==> src/rtl/hazard_pkg.sv <==
// Shared types for the hazard/forwarding controller.
//   slot_t  : one in-flight write tracked between EX and WB
//   state_t : halt-drain FSM states
//   DST_W   : stored destination width (covers register files up to 256 entries)
package hazard_pkg;

  localparam int unsigned DST_W = 8;

  localparam logic [DST_W-1:0] ZERO_REG = '0;

  typedef struct packed {
    logic             v;
    logic             we;
    logic [DST_W-1:0] dst;
    logic             load;
    logic             hlt;
  } slot_t;

  typedef enum logic [1:0] {
    ST_RUN    = 2'd0,
    ST_DRAIN  = 2'd1,
    ST_HALTED = 2'd2
  } state_t;

endpackage

==> src/rtl/hazard_fwd_ctrl_if.sv <==
// Pipeline <-> hazard controller bundle.
//   ID decode info, EX branch/cancel info  : pipeline -> controller
//   stall/flush/bubble, forward selects,
//   halt flag, load-use stall counter      : controller -> pipeline
interface hazard_fwd_ctrl_if #(
  parameter int unsigned AW    = 4,
  parameter int unsigned SW    = 2,
  parameter int unsigned CNT_W = 16
);

  logic             id_valid;
  logic [AW-1:0]    id_rs;
  logic [AW-1:0]    id_rt;
  logic             id_rs_used;
  logic             id_rt_used;
  logic             id_we;
  logic [AW-1:0]    id_dst;
  logic             id_load;
  logic             id_hlt;
  logic             br_taken;
  logic             wr_cancel;

  logic             stall_pc;
  logic             stall_ifid;
  logic             flush_ifid;
  logic             bubble_idex;
  logic [SW-1:0]    fwd_a;
  logic [SW-1:0]    fwd_b;
  logic             hlt;
  logic [CNT_W-1:0] stall_cnt;

  modport master (
    output id_valid, id_rs, id_rt, id_rs_used, id_rt_used, id_we, id_dst,
           id_load, id_hlt, br_taken, wr_cancel,
    input  stall_pc, stall_ifid, flush_ifid, bubble_idex, fwd_a, fwd_b,
           hlt, stall_cnt
  );

  modport slave (
    input  id_valid, id_rs, id_rt, id_rs_used, id_rt_used, id_we, id_dst,
           id_load, id_hlt, br_taken, wr_cancel,
    output stall_pc, stall_ifid, flush_ifid, bubble_idex, fwd_a, fwd_b,
           hlt, stall_cnt
  );

endinterface

==> src/rtl/fwd_select.sv <==
// Priority match of one EX source register against scoreboard slots 1..DEPTH-1.
//   slots    : scoreboard contents (slot 0 = EX, never a forwarding source)
//   src      : EX source register address
//   src_used : EX instruction actually reads src
//   sel_c    : youngest qualifying slot index, 0 when none qualifies
module fwd_select
  import hazard_pkg::*;
#(
  parameter int unsigned AW          = 4,
  parameter int unsigned DEPTH       = 3,
  parameter int unsigned LD_FWD_SLOT = 2,
  parameter int unsigned SW          = $clog2(DEPTH)
) (
  input  slot_t         slots [DEPTH],
  input  logic [AW-1:0] src,
  input  logic          src_used,
  output logic [SW-1:0] sel_c
);

  // Scan oldest to youngest so the youngest match is the last one written.
  // Load data exists only from LD_FWD_SLOT onwards.
  always_comb begin
    sel_c = '0;
    for (int k = int'(DEPTH) - 1; k >= 1; k--) begin
      if (slots[k].v && slots[k].we && src_used &&
          (slots[k].dst == DST_W'(src)) && (slots[k].dst != ZERO_REG) &&
          (!slots[k].load || (k >= int'(LD_FWD_SLOT))))
        sel_c = SW'(k);
    end
  end

  // Slot 0 and the halt markers play no part in forwarding.
  logic unused_bits;
  always_comb begin
    unused_bits = ^slots[0];
    for (int k = 1; k < int'(DEPTH); k++)
      unused_bits = unused_bits ^ slots[k].hlt;
  end

endmodule

==> src/rtl/hazard_fwd_ctrl.sv <==
// Hazard, forwarding and halt-drain controller.
//   clk, rst : clock, synchronous active-high reset
//   bus      : slave side of hazard_fwd_ctrl_if
//     in  : ID decode info, br_taken and wr_cancel from EX
//     out : stall_pc/stall_ifid/flush_ifid/bubble_idex (combinational),
//           fwd_a/fwd_b (from registered scoreboard), hlt, stall_cnt
module hazard_fwd_ctrl
  import hazard_pkg::*;
#(
  parameter int unsigned NREG        = 16,
  parameter int unsigned AW          = $clog2(NREG),
  parameter int unsigned DEPTH       = 3,
  parameter int unsigned LD_FWD_SLOT = 2,
  parameter int unsigned SW          = $clog2(DEPTH),
  parameter int unsigned CNT_W       = 16
) (
  input  logic             clk,
  input  logic             rst,
  hazard_fwd_ctrl_if.slave bus
);

  slot_t            slots [DEPTH];
  logic [AW-1:0]    ex_rs;
  logic [AW-1:0]    ex_rt;
  logic             ex_rs_used;
  logic             ex_rt_used;
  state_t           state;
  state_t           state_nxt;
  logic [CNT_W-1:0] stall_cnt_q;

  logic             luse_c;
  logic             advance_c;
  logic             take_id_c;
  logic             stall_c;
  logic             flush_c;
  logic             bubble_c;
  logic             halted_c;
  logic             count_stall_c;
  slot_t            id_slot_c;
  slot_t            slot0_adv_c;
  logic [SW-1:0]    sel_a_c;
  logic [SW-1:0]    sel_b_c;

  // Load-use: a load still too young to forward feeds a source read in ID.
  always_comb begin
    luse_c = 1'b0;
    for (int k = 0; k < int'(LD_FWD_SLOT) - 1; k++) begin
      if (slots[k].v && slots[k].load && slots[k].we && (slots[k].dst != ZERO_REG) &&
          ((bus.id_rs_used && (slots[k].dst == DST_W'(bus.id_rs))) ||
           (bus.id_rt_used && (slots[k].dst == DST_W'(bus.id_rt)))))
        luse_c = 1'b1;
    end
    luse_c = luse_c & bus.id_valid;
  end

  // Halt FSM and pipeline control; flush beats load-use and halt entry.
  always_comb begin
    state_nxt     = state;
    advance_c     = 1'b0;
    take_id_c     = 1'b0;
    stall_c       = 1'b0;
    flush_c       = 1'b0;
    bubble_c      = 1'b0;
    halted_c      = 1'b0;
    count_stall_c = 1'b0;
    unique case (state)
      ST_RUN: begin
        advance_c = 1'b1;
        if (bus.br_taken) begin
          flush_c  = 1'b1;
          bubble_c = 1'b1;
        end else if (luse_c) begin
          stall_c       = 1'b1;
          bubble_c      = 1'b1;
          count_stall_c = 1'b1;
        end else begin
          take_id_c = bus.id_valid;
          if (bus.id_valid && bus.id_hlt)
            state_nxt = ST_DRAIN;
        end
      end
      ST_DRAIN: begin
        advance_c = 1'b1;
        stall_c   = 1'b1;
        bubble_c  = 1'b1;
        // The halt reaches the WB slot on this same edge.
        if (slots[DEPTH-2].hlt)
          state_nxt = ST_HALTED;
      end
      ST_HALTED: begin
        stall_c  = 1'b1;
        bubble_c = 1'b1;
        halted_c = 1'b1;
      end
      default: state_nxt = ST_RUN;
    endcase
  end

  // Slot images for the next advance.
  always_comb begin
    id_slot_c      = '0;
    id_slot_c.v    = 1'b1;
    id_slot_c.we   = bus.id_we;
    id_slot_c.dst  = DST_W'(bus.id_dst);
    id_slot_c.load = bus.id_load;
    id_slot_c.hlt  = bus.id_hlt;
    slot0_adv_c    = slots[0];
    slot0_adv_c.we = slots[0].we & ~bus.wr_cancel;
  end

  // Scoreboard, EX source registers, FSM state and stall counter.
  always_ff @(posedge clk) begin
    if (rst) begin
      for (int k = 0; k < int'(DEPTH); k++)
        slots[k] <= '0;
      ex_rs       <= '0;
      ex_rt       <= '0;
      ex_rs_used  <= 1'b0;
      ex_rt_used  <= 1'b0;
      state       <= ST_RUN;
      stall_cnt_q <= '0;
    end else begin
      state <= state_nxt;
      if (advance_c) begin
        for (int k = int'(DEPTH) - 1; k >= 2; k--)
          slots[k] <= slots[k-1];
        slots[1] <= slot0_adv_c;
        if (take_id_c) begin
          slots[0]   <= id_slot_c;
          ex_rs      <= bus.id_rs;
          ex_rt      <= bus.id_rt;
          ex_rs_used <= bus.id_rs_used;
          ex_rt_used <= bus.id_rt_used;
        end else begin
          slots[0]   <= '0;
          ex_rs      <= '0;
          ex_rt      <= '0;
          ex_rs_used <= 1'b0;
          ex_rt_used <= 1'b0;
        end
      end
      if (count_stall_c && (stall_cnt_q != {CNT_W{1'b1}}))
        stall_cnt_q <= stall_cnt_q + CNT_W'(1);
    end
  end

  fwd_select #(
    .AW          (AW),
    .DEPTH       (DEPTH),
    .LD_FWD_SLOT (LD_FWD_SLOT),
    .SW          (SW)
  ) u_fwd_a (
    .slots    (slots),
    .src      (ex_rs),
    .src_used (ex_rs_used),
    .sel_c    (sel_a_c)
  );

  fwd_select #(
    .AW          (AW),
    .DEPTH       (DEPTH),
    .LD_FWD_SLOT (LD_FWD_SLOT),
    .SW          (SW)
  ) u_fwd_b (
    .slots    (slots),
    .src      (ex_rt),
    .src_used (ex_rt_used),
    .sel_c    (sel_b_c)
  );

  // A frozen scoreboard must not steer EX operands.
  assign bus.fwd_a       = halted_c ? '0 : sel_a_c;
  assign bus.fwd_b       = halted_c ? '0 : sel_b_c;
  assign bus.stall_pc    = stall_c;
  assign bus.stall_ifid  = stall_c;
  assign bus.flush_ifid  = flush_c;
  assign bus.bubble_idex = bubble_c;
  assign bus.hlt         = halted_c;
  assign bus.stall_cnt   = stall_cnt_q;

endmodule

==> src/flat_wrapper.sv <==
// flat-port wrapper written by rule: the top's interface ports become plain ports
module hazard_fwd_ctrl_flat import hazard_pkg::*;
#(
  parameter int unsigned NREG        = 16,
  parameter int unsigned AW          = $clog2(NREG),
  parameter int unsigned DEPTH       = 3,
  parameter int unsigned LD_FWD_SLOT = 2,
  parameter int unsigned SW          = $clog2(DEPTH),
  parameter int unsigned CNT_W       = 16
)
  (clk, rst, bus_id_valid, bus_id_rs, bus_id_rt, bus_id_rs_used, bus_id_rt_used, bus_id_we, bus_id_dst, bus_id_load, bus_id_hlt, bus_br_taken, bus_wr_cancel, bus_stall_pc, bus_stall_ifid, bus_flush_ifid, bus_bubble_idex, bus_fwd_a, bus_fwd_b, bus_hlt, bus_stall_cnt);
  hazard_fwd_ctrl_if #(.AW(AW), .SW(SW), .CNT_W(CNT_W)) bus_i ();
  input  logic clk;
  input  logic rst;
  input wire logic [$bits(bus_i.id_valid)-1:0] bus_id_valid;
  input wire logic [$bits(bus_i.id_rs)-1:0] bus_id_rs;
  input wire logic [$bits(bus_i.id_rt)-1:0] bus_id_rt;
  input wire logic [$bits(bus_i.id_rs_used)-1:0] bus_id_rs_used;
  input wire logic [$bits(bus_i.id_rt_used)-1:0] bus_id_rt_used;
  input wire logic [$bits(bus_i.id_we)-1:0] bus_id_we;
  input wire logic [$bits(bus_i.id_dst)-1:0] bus_id_dst;
  input wire logic [$bits(bus_i.id_load)-1:0] bus_id_load;
  input wire logic [$bits(bus_i.id_hlt)-1:0] bus_id_hlt;
  input wire logic [$bits(bus_i.br_taken)-1:0] bus_br_taken;
  input wire logic [$bits(bus_i.wr_cancel)-1:0] bus_wr_cancel;
  output wire logic [$bits(bus_i.stall_pc)-1:0] bus_stall_pc;
  output wire logic [$bits(bus_i.stall_ifid)-1:0] bus_stall_ifid;
  output wire logic [$bits(bus_i.flush_ifid)-1:0] bus_flush_ifid;
  output wire logic [$bits(bus_i.bubble_idex)-1:0] bus_bubble_idex;
  output wire logic [$bits(bus_i.fwd_a)-1:0] bus_fwd_a;
  output wire logic [$bits(bus_i.fwd_b)-1:0] bus_fwd_b;
  output wire logic [$bits(bus_i.hlt)-1:0] bus_hlt;
  output wire logic [$bits(bus_i.stall_cnt)-1:0] bus_stall_cnt;
  assign bus_i.id_valid = bus_id_valid;
  assign bus_i.id_rs = bus_id_rs;
  assign bus_i.id_rt = bus_id_rt;
  assign bus_i.id_rs_used = bus_id_rs_used;
  assign bus_i.id_rt_used = bus_id_rt_used;
  assign bus_i.id_we = bus_id_we;
  assign bus_i.id_dst = bus_id_dst;
  assign bus_i.id_load = bus_id_load;
  assign bus_i.id_hlt = bus_id_hlt;
  assign bus_i.br_taken = bus_br_taken;
  assign bus_i.wr_cancel = bus_wr_cancel;
  assign bus_stall_pc = bus_i.stall_pc;
  assign bus_stall_ifid = bus_i.stall_ifid;
  assign bus_flush_ifid = bus_i.flush_ifid;
  assign bus_bubble_idex = bus_i.bubble_idex;
  assign bus_fwd_a = bus_i.fwd_a;
  assign bus_fwd_b = bus_i.fwd_b;
  assign bus_hlt = bus_i.hlt;
  assign bus_stall_cnt = bus_i.stall_cnt;
  hazard_fwd_ctrl #(.NREG(NREG), .AW(AW), .DEPTH(DEPTH), .LD_FWD_SLOT(LD_FWD_SLOT), .SW(SW), .CNT_W(CNT_W)) u_core (.clk(clk), .rst(rst), .bus(bus_i));
endmodule
==> config.mk <==
export PLATFORM = ihp-sg13g2
export DESIGN_NAME = hazard_fwd_ctrl_flat
export DESIGN_NICKNAME = d
export VERILOG_FILES = /design/src/rtl/hazard_pkg.sv /design/src/rtl/hazard_fwd_ctrl_if.sv /design/src/rtl/fwd_select.sv /design/src/rtl/hazard_fwd_ctrl.sv /design/src/flat_wrapper.sv
export SDC_FILE = /design/constraint.sdc
export NUM_CORES = 1
export LEC_CHECK = 0
export ABC_CLOCK_PERIOD_IN_PS = 3300
export BUFFER_PORTS_ARGS = -buffer_cell sg13g2_buf_2
export CORE_MARGIN = 20
export CORE_UTILIZATION = 61
export DETAILED_ROUTE_END_ITERATION = 10
export PLACE_DENSITY = 0.87
export SYNTH_ARGS = -nofsm -noshare
export SYNTH_HDL_FRONTEND = slang
export SYNTH_SLANG_ARGS = --single-unit
==> constraint.sdc <==
create_clock -name clk -period 3.3 [get_ports clk]
set_input_delay 0.165 -clock clk [delete_from_list [all_inputs] [get_ports clk]]
set_output_delay 0.165 -clock clk [all_outputs]
set_load 0.01 [all_outputs]
==> ihp-sg13g2_excerpts/config.mk <==
# Excerpt of ihp-sg13g2/config.mk
# The design's config.mk overrides what is set with ?=.
export DONT_USE_CELLS += \
sg13g2_lgcp_1 \
sg13g2_sighold \
sg13g2_slgcp_1 \
sg13g2_dfrbp_2
export IO_PLACER_V ?= Metal2
export IO_PLACER_H ?= Metal3
export MIN_ROUTING_LAYER    ?= Metal2
export MAX_ROUTING_LAYER    ?= Metal5
==> ihp-sg13g2_excerpts/tech.lef <==
# Excerpt of ihp-sg13g2/lef/sg13g2_tech.lef
LAYER Metal2
  TYPE ROUTING ;
  DIRECTION VERTICAL ;
  PITCH 0.48 ;
  WIDTH 0.20 ;
END Metal2
LAYER Metal3
  TYPE ROUTING ;
  DIRECTION HORIZONTAL ;
  PITCH 0.42 ;
  WIDTH 0.20 ;
END Metal3
LAYER Metal4
  TYPE ROUTING ;
  DIRECTION VERTICAL ;
  PITCH 0.48 ;
  WIDTH 0.20 ;
END Metal4
LAYER Metal5
  TYPE ROUTING ;
  DIRECTION HORIZONTAL ;
  PITCH 0.42 ;
  WIDTH 0.20 ;
END Metal5
# Excerpt of ihp-sg13g2/lef/sg13g2_stdcell.lef
SITE CoreSite
  CLASS CORE ;
  SIZE 0.48 BY 3.78 ;
END CoreSite
==> ihp-sg13g2_excerpts/setRC.tcl <==
# Excerpt of ihp-sg13g2/setRC.tcl
# Resistance in kohm and capacitance in pF, per um of wire. Final timing uses extracted values instead.
set_layer_rc -layer Metal2 -resistance 2.53519E-03 -capacitance 1.69121E-04
set_layer_rc -layer Metal3 -resistance 1.54329E-03 -capacitance 1.82832E-04
set_layer_rc -layer Metal4 -resistance 6.31424E-04 -capacitance 1.66454E-04
set_layer_rc -layer Metal5 -resistance 6.84051E-04 -capacitance 8.57431E-05
set_wire_rc -signal -resistance 2.07259E-03 -capacitance 1.73072E-04
set_wire_rc -clock -resistance 2.48603E-03 -capacitance 1.44812E-04
==> ihp-sg13g2_excerpts/cells.lib <==
/* Parts of the Liberty data used for synthesis and timing (excerpt, values as in the source).
   Cells: for some kinds of gate, the type with the most instances after synthesis (run 1). It also
   covers part of the worst setup path after layout (run 1). Some of that path's arcs have their
   delay table, with only the index points near the path's slews and loads. Where several tables fit
   an arc's edges, the slowest sets its delay; tables that set no delay on this path are left out.
   The other tables are samples, cut to their first index points. Other cells, attributes and tables
   are omitted. */
/* ihp-sg13g2/lib/sg13g2_stdcell_typ_1p20V_25C.lib */
library (sg13g2_stdcell_typ_1p20V_25C) {
  delay_model : table_lookup;
  capacitive_load_unit (1,pf);
  leakage_power_unit : "1pW";
  time_unit : "1ns";
  voltage_unit : "1V";
  input_threshold_pct_fall : 50;
  input_threshold_pct_rise : 50;
  nom_temperature : 25;
  nom_voltage : 1.2;
  output_threshold_pct_fall : 50;
  output_threshold_pct_rise : 50;
  slew_lower_threshold_pct_fall : 20;
  slew_lower_threshold_pct_rise : 20;
  slew_upper_threshold_pct_fall : 80;
  slew_upper_threshold_pct_rise : 80;
  operating_conditions (sg13g2_stdcell_typ_1p20V_25C) {
    process : 1;
    temperature : 25;
    voltage : 1.2;
  }
  power_lut_template (POWER_7x7ds1) {
    variable_1 : input_transition_time;
    variable_2 : total_output_net_capacitance;
  }
  lu_table_template (TIMING_DELAY_7x7ds1) {
    variable_1 : input_net_transition;
    variable_2 : total_output_net_capacitance;
  }
  power_lut_template (passive_POWER_7x1ds1) {
    variable_1 : input_transition_time;
  }
  cell (sg13g2_a21oi_1) {
    area : 9.072;
    cell_leakage_power : 114.477;
    pin (Y) {
      direction : "output";
      function : "!((A1*A2)+B1)";
    }
    pin (A1) {
      direction : "input";
      capacitance : 0.00301392;
    }
    pin (A2) {
      direction : "input";
      capacitance : 0.00304949;
    }
    pin (B1) {
      direction : "input";
      capacitance : 0.00287829;
    }
  }
  cell (sg13g2_a22oi_1) {
    area : 10.8486;
    pin (Y) {
      direction : "output";
      function : "!((A1*A2)+(B1*B2))";
      timing () {
        related_pin : "A2";
        timing_sense : negative_unate;
        timing_type : combinational;
        when : "(A1 * B1)";
        cell_rise (TIMING_DELAY_7x7ds1) {
          index_1 ("0.0186, 0.0966");
          index_2 ("0.001, 0.0234, 0.039");
          values ( \
            "0.0613914, 0.19217, 0.281642", \
            "0.0914372, 0.225951, 0.315976" \
          );
        }
      }
    }
    pin (A1) {
      direction : "input";
      capacitance : 0.00310361;
    }
    pin (A2) {
      direction : "input";
      capacitance : 0.00309569;
    }
    pin (B1) {
      direction : "input";
      capacitance : 0.00303787;
    }
    pin (B2) {
      direction : "input";
      capacitance : 0.00301539;
    }
  }
  cell (sg13g2_buf_2) {
    area : 9.072;
    pin (X) {
      direction : "output";
      function : "A";
      timing () {
        related_pin : "A";
        timing_sense : positive_unate;
        timing_type : combinational;
        cell_fall (TIMING_DELAY_7x7ds1) {
          index_1 ("0.0186, 0.0966, 0.174");
          index_2 ("0.001, 0.0468");
          values ( \
            "0.0610477, 0.122568", \
            "0.0973287, 0.160149", \
            "0.121182, 0.185907" \
          );
        }
      }
    }
    pin (A) {
      direction : "input";
      capacitance : 0.00261926;
    }
  }
  cell (sg13g2_dfrbpq_1) {
    area : 48.9888;
    cell_leakage_power : 510.516;
    pin (Q) {
      direction : "output";
      function : "IQ";
      timing () {
        related_pin : "CLK";
        timing_sense : non_unate;
        timing_type : rising_edge;
        cell_fall (TIMING_DELAY_7x7ds1) {
          index_1 ("0.0186, 0.0966");
          index_2 ("0.0234, 0.039, 0.0648");
          values ( \
            "0.209118, 0.243731, 0.300859", \
            "0.246853, 0.281603, 0.338701" \
          );
        }
      }
    }
    pin (CLK) {
      direction : "input";
      capacitance : 0.00276968;
      internal_power () {
        rise_power (passive_POWER_7x1ds1) {
          index_1 ("0.0186, 0.0966, 0.174");
          values ( \
            "0.0110468, 0.0106605, 0.0106869" \
          );
        }
      }
    }
    pin (D) {
      direction : "input";
      capacitance : 0.00141962;
    }
    pin (RESET_B) {
      direction : "input";
      capacitance : 0.00508666;
    }
    ff (IQ,IQN) {
      clear : "RESET_B'";
      clocked_on : "CLK";
      next_state : "D";
    }
  }
  cell (sg13g2_nand2_1) {
    area : 7.2576;
    cell_leakage_power : 81.2456;
    pin (Y) {
      direction : "output";
      function : "!(A*B)";
    }
    pin (A) {
      direction : "input";
      capacitance : 0.00288593;
    }
    pin (B) {
      direction : "input";
      capacitance : 0.00297812;
    }
  }
  cell (sg13g2_nor2_1) {
    area : 7.2576;
    cell_leakage_power : 82.9235;
    pin (Y) {
      direction : "output";
      function : "!(A+B)";
      timing () {
        related_pin : "A";
        timing_sense : negative_unate;
        timing_type : combinational;
        cell_fall (TIMING_DELAY_7x7ds1) {
          index_1 ("0.0966, 0.174");
          index_2 ("0.001, 0.0234, 0.039");
          values ( \
            "0.0514367, 0.123247, 0.160424", \
            "0.0665129, 0.158645, 0.202051" \
          );
        }
      }
      internal_power () {
        related_pin : "B";
        rise_power (POWER_7x7ds1) {
          index_1 ("0.0186, 0.0966, 0.174");
          index_2 ("0.001, 0.0234");
          values ( \
            "0.00214703, 0.00254861", \
            "0.00206685, 0.00230515", \
            "0.00221496, 0.00228389" \
          );
        }
      }
    }
    pin (A) {
      direction : "input";
      capacitance : 0.00304068;
    }
    pin (B) {
      direction : "input";
      capacitance : 0.00291906;
    }
  }
}
# ---- Cells and area after synthesis (run 1), for the excerpt's cell types
# cell_type n area_um2
set synth_cell_usage {}
lappend synth_cell_usage {dfrbpq_1 50 2449.4}
lappend synth_cell_usage {nor2_1 42 304.8}
lappend synth_cell_usage {a21oi_1 22 199.6}
lappend synth_cell_usage {nand2_1 22 159.7}
lappend synth_cell_usage {a22oi_1 18 195.3}
lappend synth_cell_usage {buf_2 3 27.2}
lappend synth_cell_usage {{types not in the excerpt (20)} 152 1618.4}
lappend synth_cell_usage {total 309 4954.4}

# ---- Slew, load and delay along the final worst setup path (run 1)
# Loads are pin plus wire capacitance. Wire resistance can move a delay away from a plain table lookup.
dict set report layout_path_start {
  kind {reg-to-output}
  launch_clock_arrival_ns 0.2354
}
# cell_type pins edge_in_out wire_delay_in_ns input_transition_ns fanout output_load_pF arc_delay_ns
set layout_path_arcs {}
lappend layout_path_arcs {dfrbpq_1 {CLK to Q} {rise to fall} 0.0000 0.0477 5 0.0297 0.2369}
lappend layout_path_arcs {nor4_1 {B to Y} {fall to rise} 0.0003 0.0964 2 0.0075 0.2141}
lappend layout_path_arcs {nor4_1 {B to Y} {rise to fall} 0.0001 0.1906 2 0.0074 0.1104}
lappend layout_path_arcs {a22oi_1 {A2 to Y} {fall to rise} 0.0000 0.0711 7 0.0324 0.2666}
lappend layout_path_arcs {buf_1 {A to X} {rise to rise} 0.0004 0.2977 8 0.0348 0.2277}
lappend layout_path_arcs {buf_1 {A to X} {rise to rise} 0.0004 0.1483 8 0.0379 0.2036}
lappend layout_path_arcs {nor2_1 {A to Y} {rise to fall} 0.0009 0.1602 1 0.0032 0.0725}
lappend layout_path_arcs {or3_1 {C to X} {fall to fall} 0.0000 0.0464 2 0.0071 0.1433}
lappend layout_path_arcs {buf_2 {A to X} {fall to fall} 0.0001 0.0451 1 0.0134 0.0900}
dict set report layout_capture {
  t_arrival_ns 1.8028
  t_required_ns 3.1350
  slack_ns 1.3322
}

==> run summary, run 1 <==
reg2reg start = u_core.slot0_adv_c[3]$_SDFFE_PP0P_
CTS tree = done
crit path launch type = flop
PD cells = 191 nW/um2
worst path arrival time = 1.80 ns
Net Sw Frac = 15.6%
GRT overflow = 0
Period minus WS final = 1.97 ns
xor and xnor area share after synthesis = 7.03%
P_sw = 0.176 mW
Comb pwr share = 5.1%
H-tree lvl count = 3
Mapped Cells = 309
Post-CTS Setup Inserts = 0
Die Wd = 130 um
f_max = 508 MHz
DRT iter0 DRCs = 122
Hold Crit Class = in2reg
Pleak = 144 nW
wl on Metal2 = 5350 um
first-pass GRT wire length = 15000 um
Detailed Routing Iterations Pass 1 = 4
post-synthesis simple-gate area fraction = 25.1%
area growth from synthesis to layout = 19.4%
Critical Path Start = u_core.slot0_adv_c[3]$_SDFFE_PP0P_
Metal4 WL = 230 um
Crit path required time = 3.13 ns
worst skew pair latency = 0.24 ns
total number of vias = 2360
cell row count = 23
vias in the first global route = 2395
cells along the critical path = nor4_1, nor4_1, a22oi_1, buf_1, buf_1, nor2_1, or3_1, buf_2
post-synthesis sequential area ratio = 49.4%
Seq pwr share = 73.6%
cell-internal power = 0.956 mW
RR Endpoint = u_core.bus.stall_cnt[7]$_SDFFE_PP0P_
# port buffers = 46
CTS Buffer Depth = 2
Peak VDD IR = 2.28 mV
clock group share of total power = 21.3%
Compound-Gate Fraction of Synth Area = 9.36%
CTS Root Buffer Type = buf_4
IO Count = 47
CP top delay family = simple AND/OR/NAND/NOR gates
worst-path cell with the longest stage delay = a22oi_1
GPL Wtd Cong = 0.500
Crit Path Category = reg2out
Hold EP = u_core.slots[22]$_SDFFE_PP0P_
RSZ-0062 raised after global routing = false
tap cell count = 0
antenna fix cells = 0
largest cells by area after synthesis = dfrbpq_1, nor2_1, xor2_1
largest family of logic cells by synthesized area = simple AND/OR/NAND/NOR gates
Slew headroom = 83.2%
Yosys warnings = 1
Unique masters post-synth = 26
r2r worst-path depth = 7
Hold Path Cell Cnt = 4
final worst-path cycle share = 59.6%
Nets = 441
CTS resizes = 0
Initial Utilization = 63.5%
Post-Syn Area = 4960 um2
Reg2Reg Setup Slack = 1.60 ns
Hold WS = 0.115 ns
Die Y = 130 um
initial antenna violation count = 0
GRT Resource Usage Total = 7.72%
hold_sp = bus_wr_cancel
crit-path max cell delay = 0.27 ns
Critical Path Sink Type = output port
status = finished clean
DRT antenna net count = 0
hold buffers post-CTS = 0
clk slew on worst S/H paths = 0.05 ns
DIE AREA = 16900 um2
Core Area = 7800 um2
syn avg cell area = 16.0 um2
Yosys reg bits = 50
via density per instance = 5.58
setup tns final = 0 ns
max-slew violations = 0
Routed WL = 9190 um
largest area contributor in the netlist = dfrbpq_1
FILL cells = 352
CP bufs+invs = 3
CTS buffer count = 9
wire length on Metal3 = 3620 um
share of cells above drive strength 1 = 13.0%
final setup fails = 0
Yosys top cell area share = 49.4%
max-fanout violation count = 0
post-detailed-route wirelength per cell = 21.7 um
DRC = 0
Fin. Hold Viols = 0
worst slew pin tran = 0.421 ns
critical path peak fanout = 8
mux contribution to synthesized area = 4.39%
MaxCap Viol Count = 0
Detail Placement HPWL = 7400 um
Sinks on Clock Net = 50
largest net degree at the start of global routing = 9
Final Skew = 0.00495 ns
[sequential cells by signal (all words and copies together) (netlist names)]
| register | flops |
|---|---|
| u_core.slots | 15 |
| u_core.ex_rs | 4 |
| u_core.state | 2 |
| u_core.bus.stall_cnt | 16 |
| u_core.ex_rs_used | 1 |
| u_core.ex_rt | 4 |
| u_core.ex_rt_used | 1 |
| u_core.slot0_adv_c | 7 |
[area by class of cell]
type | instances | area, um2 | share of cell area, %
clock inverter | 6 | 32.7 | 0.552
multi-input combinational | 224 | 2270 | 38.4
timing repair buffer | 69 | 584 | 9.88
inverter | 15 | 81.6 | 1.38
tie | 50 | 363 | 6.13
sequential | 50 | 2450 | 41.4
clock buffer | 9 | 131 | 2.21
[worst register-to-register path, stage delays in order, from the launching register on]
cell,delay [ns]
dfrbpq_1,0.25
nor4_1,0.09
nor4_1,0.21
a22oi_1,0.26
buf_1,0.20
buf_1,0.18
nor4_1,0.20
mux2_1,0.20
[synth_stat cells]
cell type / n
tiehi: 1
or2_1: 4
xnor2_1: 4
dfrbpq_1: 50
and2_1: 2
buf_1: 16
nand3_1: 5
nand2b_1: 16
xor2_1: 20
nor2b_1: 9
or4_1: 3
or3_1: 4
a21oi_1: 22
nand3b_1: 1
o21ai_1: 6
inv_1: 15
nand2_1: 22
nor4_1: 16
a221oi_1: 1
nor2_1: 42
nor3_1: 10
and3_1: 2
a22oi_1: 18
mux2_1: 12
buf_2: 3
nand4_1: 5
[cell families after synthesis]
| group | count (synthesis) |
|---|---|
| flip-flops | 50 |
| buffers and inverters | 34 |
| AND/OR/NAND/NOR | 141 |
| XOR/XNOR | 24 |
| other | 1 |
| AO/OA/AOI/OAI | 47 |
| multiplexers | 12 |
[placed cells by master, fill, tap and decap left out, types with 5 or more instances in the layout]
cell type	instances
a21oi_1	22
a22oi_1	18
buf_1	23
buf_2	46
buf_4	9
dfrbpq_1	50
inv_1	21
mux2_1	12
nand2_1	22
nand2b_1	16
nand3_1	5
nand4_1	5
nor2_1	42
nor2b_1	9
nor3_1	10
nor4_1	16
o21ai_1	6
tiehi	50
xor2_1	20
[metrics by stage]
stage	total power [mW]	cells	instance area [um2]	utilization, %	worst slack, ns
final	1.13	423	5910	75.8	1.33
after global routing	1.17	423	5910	75.8	1.12
after CTS	1.14	423	5910	75.8	1.34
after floorplan	0.879	358	5310	-	2.05
after global placement	0.899	408	5750	73.7	1.68
after detailed placement	0.902	408	5750	73.7	1.61
[power by group through the flow]
stage	combinational, mW	sequential [mW]	clock (mW)
after floorplan	0.0356	0.843	0
after global placement	0.0540	0.845	0
after detailed placement	0.0561	0.845	0
after CTS	0.0563	0.834	0.246
after global routing	0.0650	0.833	0.268
final	0.0577	0.834	0.241
[routing by layer]
metal   GRT usage [%]  share of wire (%)  up-vias
Metal5              0                  0        -
Metal4              0                2.5        0
Metal3           10.8                 39       58
Metal2           21.6                 58     1035
Metal1              -                  -     1267
[worst max-delay path by stage]
stage,depth (start not counted),end
detailed placement,8,bus_stall_pc
global placement,8,bus_stall_pc
global route,8,bus_stall_ifid
floorplan,7,bus_stall_pc
CTS,8,bus_stall_pc
finish,8,bus_stall_pc
Power figures use the tool's default switching activity.
==> inputs of run 2 (changes only) <==
Settings changed: ABC_AREA set to 1, ABC_CLOCK_PERIOD_IN_PS 3300 to 1700, CORE_UTILIZATION 61 to 51, PLACE_DENSITY 0.87 to 0.77.
Clock period 3.3 ns to 1.7 ns, I/O delays scaled along.
==> run summary, run 2 <==
status = finished clean
FILL cells = 505 (+43%)
cell-internal power = 1.89 mW (+98%)
Yosys reg bits = 50 (unchanged)
RR Endpoint = u_core.bus.stall_cnt[10]$_SDFFE_PP0P_
vias in the first global route = 2426 (+1.3%)
Critical Path Sink Type = flop
via density per instance = 5.41 (-3.0%)
Reg2Reg Setup Slack = 0.11 ns (-1.49 ns)
Post-Layout Cell Count = 445 (+5.2%)
first-pass GRT wire length = 15300 um (+2.0%)
area growth from synthesis to layout = 22.3%
# port buffers = 46 (unchanged)
final worst-path cycle share = 93.6%
DRC = 0 (unchanged)
Hold WS = 0.0184 ns (-0.0965 ns)
GRT overflow = 0 (unchanged)
Die Y = 138 um (+6.0%)
Net Sw Frac = 16.7% (+1.1 points)
DRT iter0 DRCs = 111 (-9.0%)
clock group share of total power = 20.7% (-0.6 points)
antenna fix cells = 0 (unchanged)
PD cells = 380 nW/um2 (+98%)
Hold Crit Class = in2reg
Unique masters post-synth = 25 (-3.8%)
post-detailed-route wirelength per cell = 22.0 um (+1.1%)
Die Wd = 138 um (+6.0%)
fin area = 5990 um2 (+1.2%)
max-fanout violation count = 0 (unchanged)
Crit path required time = 1.81 ns (-1.32 ns)
IO Count = 47 (unchanged)
Yosys warnings = 1 (unchanged)
Seq pwr share = 72.6% (-1.0 points)
CTS buffer count = 9 (unchanged)
Core Area = 9210 um2 (+18%)
DIE AREA = 19000 um2 (+12%)
Pleak = 223 nW (+55%)
Sinks on Clock Net = 50 (unchanged)
Compound-Gate Fraction of Synth Area = 13.1% (+3.7 points)
DRT antenna net count = 0 (unchanged)
CTS Root Buffer Type = buf_4
max-slew violations = 0 (unchanged)
Final Skew = 0.00554 ns (+0.000596 ns)
Detailed Routing Iterations Pass 1 = 5 (+1)
Peak VDD IR = 3.47 mV (+52%)
hold buffers post-CTS = 0 (unchanged)
final setup fails = 0 (unchanged)
ys flop type = dfrbpq_1
largest cells by area after synthesis = dfrbpq_1, xnor2_1, nand2_1
H-tree lvl count = 3 (unchanged)
initial antenna violation count = 0 (unchanged)
Post-Syn Area = 4900 um2 (-1.2%)
Fin. Hold Viols = 0 (unchanged)
CTS tree = done
post-synthesis simple-gate area fraction = 22.2% (-2.9 points)
cell row count = 25 (+8.7%)
Slew headroom = 91.5% (+8.3 points)
Hold EP = u_core.bus.stall_cnt[12]$_SDFFE_PP0P_
f_max = 629 MHz
worst skew pair latency = 0.23 ns (about the same)
r2r worst-path depth = 11 (+4)
GPL Wtd Cong = 0.518 (+3.6%)
reg2reg start = u_core.bus.stall_cnt[1]$_SDFFE_PP0P_
area occupied by registers = 2460 um2 (+0.30%)
largest area contributor in the netlist = dfrbpq_1
Routed WL = 9770 um (+6.3%)
Mapped Cells = 320 (+3.6%)
max reg flops = 16 (unchanged)
Placed Cells = 429 (+5.1%)
Hold Path Cell Cnt = 2 (-2)
hold_sp = rst
Nets = 463 (+5.0%)
mux contribution to synthesized area = 0% (-4.4 points)
clk slew on worst S/H paths = 0.05 ns (about the same)
Period minus WS final = 1.59 ns
largest family of logic cells by synthesized area = simple AND/OR/NAND/NOR gates
Overall Power = 2.27 mW (+100%)
worst path arrival time = 1.70 ns (-0.10 ns)
share of cells above drive strength 1 = 17.5% (+4.5 points)
critical path peak fanout = 5 (-3)
syn avg cell area = 15.3 um2 (-4.6%)
Detail Placement HPWL = 7740 um (+4.6%)
P_sw = 0.379 mW (+120%)
GRT Resource Usage Total = 6.95% (-0.77 points)
MaxCap Viol Count = 0 (unchanged)
crit path launch type = flop
post-synthesis sequential area ratio = 50.0% (+0.61 points)
Comb pwr share = 6.7% (+1.6 points)
most frequent cells in the layout = buf_2, tiehi, dfrbpq_1
area of the multi-input gates = 2160 um2 (-4.8%)
tap cell count = 0 (unchanged)
placed inst area = 5780 um2 (+0.44%)
synth cell count leaders = dfrbpq_1, nand2_1, inv_1
Initial Utilization = 53.2% (-10 points)
Crit Path Category = reg2reg
Yosys top cell area share = 50.0% (+0.61 points)
worst slew pin tran = 0.213 ns (-0.208 ns)
CTS Buffer Depth = 2 (unchanged)
total number of vias = 2408 (+2.0%)
largest net degree at the start of global routing = 9 (unchanged)
xor and xnor area share after synthesis = 8.60% (+1.6 points)
most common cell in the synthesized netlist = dfrbpq_1
run 2: changes by cell type after synthesis, sizes merged, moves of 5 or more:
| cell | before | now |
|---|---|---|
| buf | 19 | 14 |
| inv | 15 | 34 |
| mux2 | 12 | 0 |
| nand2 | 22 | 38 |
| nand2b | 16 | 6 |
| nand3 | 5 | 23 |
| nand4 | 5 | 10 |
| nor2 | 42 | 25 |
| nor4 | 16 | 3 |
| o21ai | 6 | 24 |
| xnor2 | 4 | 25 |
| xor2 | 20 | 4 |
run 2: worst max-delay path, cell delays in order (launching register included):
cell and delay [ns]:
dfrbpq_1 0.20, nand2_2 0.08, nor3_2 0.10, nand4_1 0.17, nor3_2 0.14, nand4_1 0.15, nor3_2 0.14, buf_2 0.12
nand3_1 0.12, buf_2 0.13, nand3_1 0.05, a21oi_2 0.07
run 2: kinds of logic after synthesis:
family | count (synthesis)
AOI/OAI and AO/OA | 67
xor gates and xnor gates | 29
buffers and inverters | 48
DFF | 50
other | 1
and+or+nand+nor | 125
run 2: power groups by stage:
stage               logic (mW)  registers [mW]  clock network (mW)
detailed placement       0.149            1.67                   0
global route             0.170            1.65               0.532
CTS                      0.150            1.65               0.485
floorplan               0.0979            1.66                   0
global placement         0.146            1.67                   0
finish                   0.153            1.65               0.470
run 2: timing repair:
action / 4_1_cts / 5_1_grt
pin swaps: 0 / 4
setup endpoints to repair: 9 / 14
setup buffers: 0 / 1
gates resized for setup: 4 / 10
run 2: worst max-delay path by stage:
stage	slack (ns)	to	from	depth (start not counted)
after CTS	0.04	u_core.bus.stall_cnt[8]$_SDFFE_PP0P_	u_core.slot0_adv_c[4]$_SDFFE_PP0P_	12
after global routing	-0.03	u_core.bus.stall_cnt[9]$_SDFFE_PP0P_	u_core.bus.stall_cnt[1]$_SDFFE_PP0P_	12
final	0.11	u_core.bus.stall_cnt[10]$_SDFFE_PP0P_	u_core.bus.stall_cnt[1]$_SDFFE_PP0P_	11
after global placement	0.03	u_core.bus.stall_cnt[2]$_SDFFE_PP0P_	u_core.slot0_adv_c[4]$_SDFFE_PP0P_	12
after detailed placement	-0.06	u_core.bus.stall_cnt[8]$_SDFFE_PP0P_	u_core.slot0_adv_c[4]$_SDFFE_PP0P_	12
after floorplan	0.006	u_core.bus.stall_cnt[0]$_SDFFE_PP0P_	u_core.bus.stall_cnt[1]$_SDFFE_PP0P_	10
run 2: metal layers:
metal | wire (um) | vias to the layer above | track usage, %
Metal5 | 0 | - | 0
Metal4 | 234 | 0 | 0
Metal1 | - | 1311 | -
Metal3 | 3730 | 44 | 9.36
Metal2 | 5810 | 1053 | 19.8
run 2: through the flow:
step | setup slack [ns] | setup TNS, ns | utilization [%]
2_1_floorplan | 0.00581 | 0 | -
3_3_place_gp | 0.0307 | 0 | 62.7
3_5_place_dp | -0.0558 | -0.276 | 62.7
4_1_cts | 0.0352 | 0 | 64.6
5_1_grt | -0.0343 | -0.160 | 65.0
6_report | 0.110 | 0 | 65.0
run 2: area by class of cell:
type | count | area share [%]
clock inverter | 6 | 0.546
multi-input combinational | 221 | 36.2
inverter | 34 | 3.15
clock buffer | 9 | 2.18
timing repair buffer | 75 | 10.9
tie | 50 | 6.06
sequential | 50 | 41.0
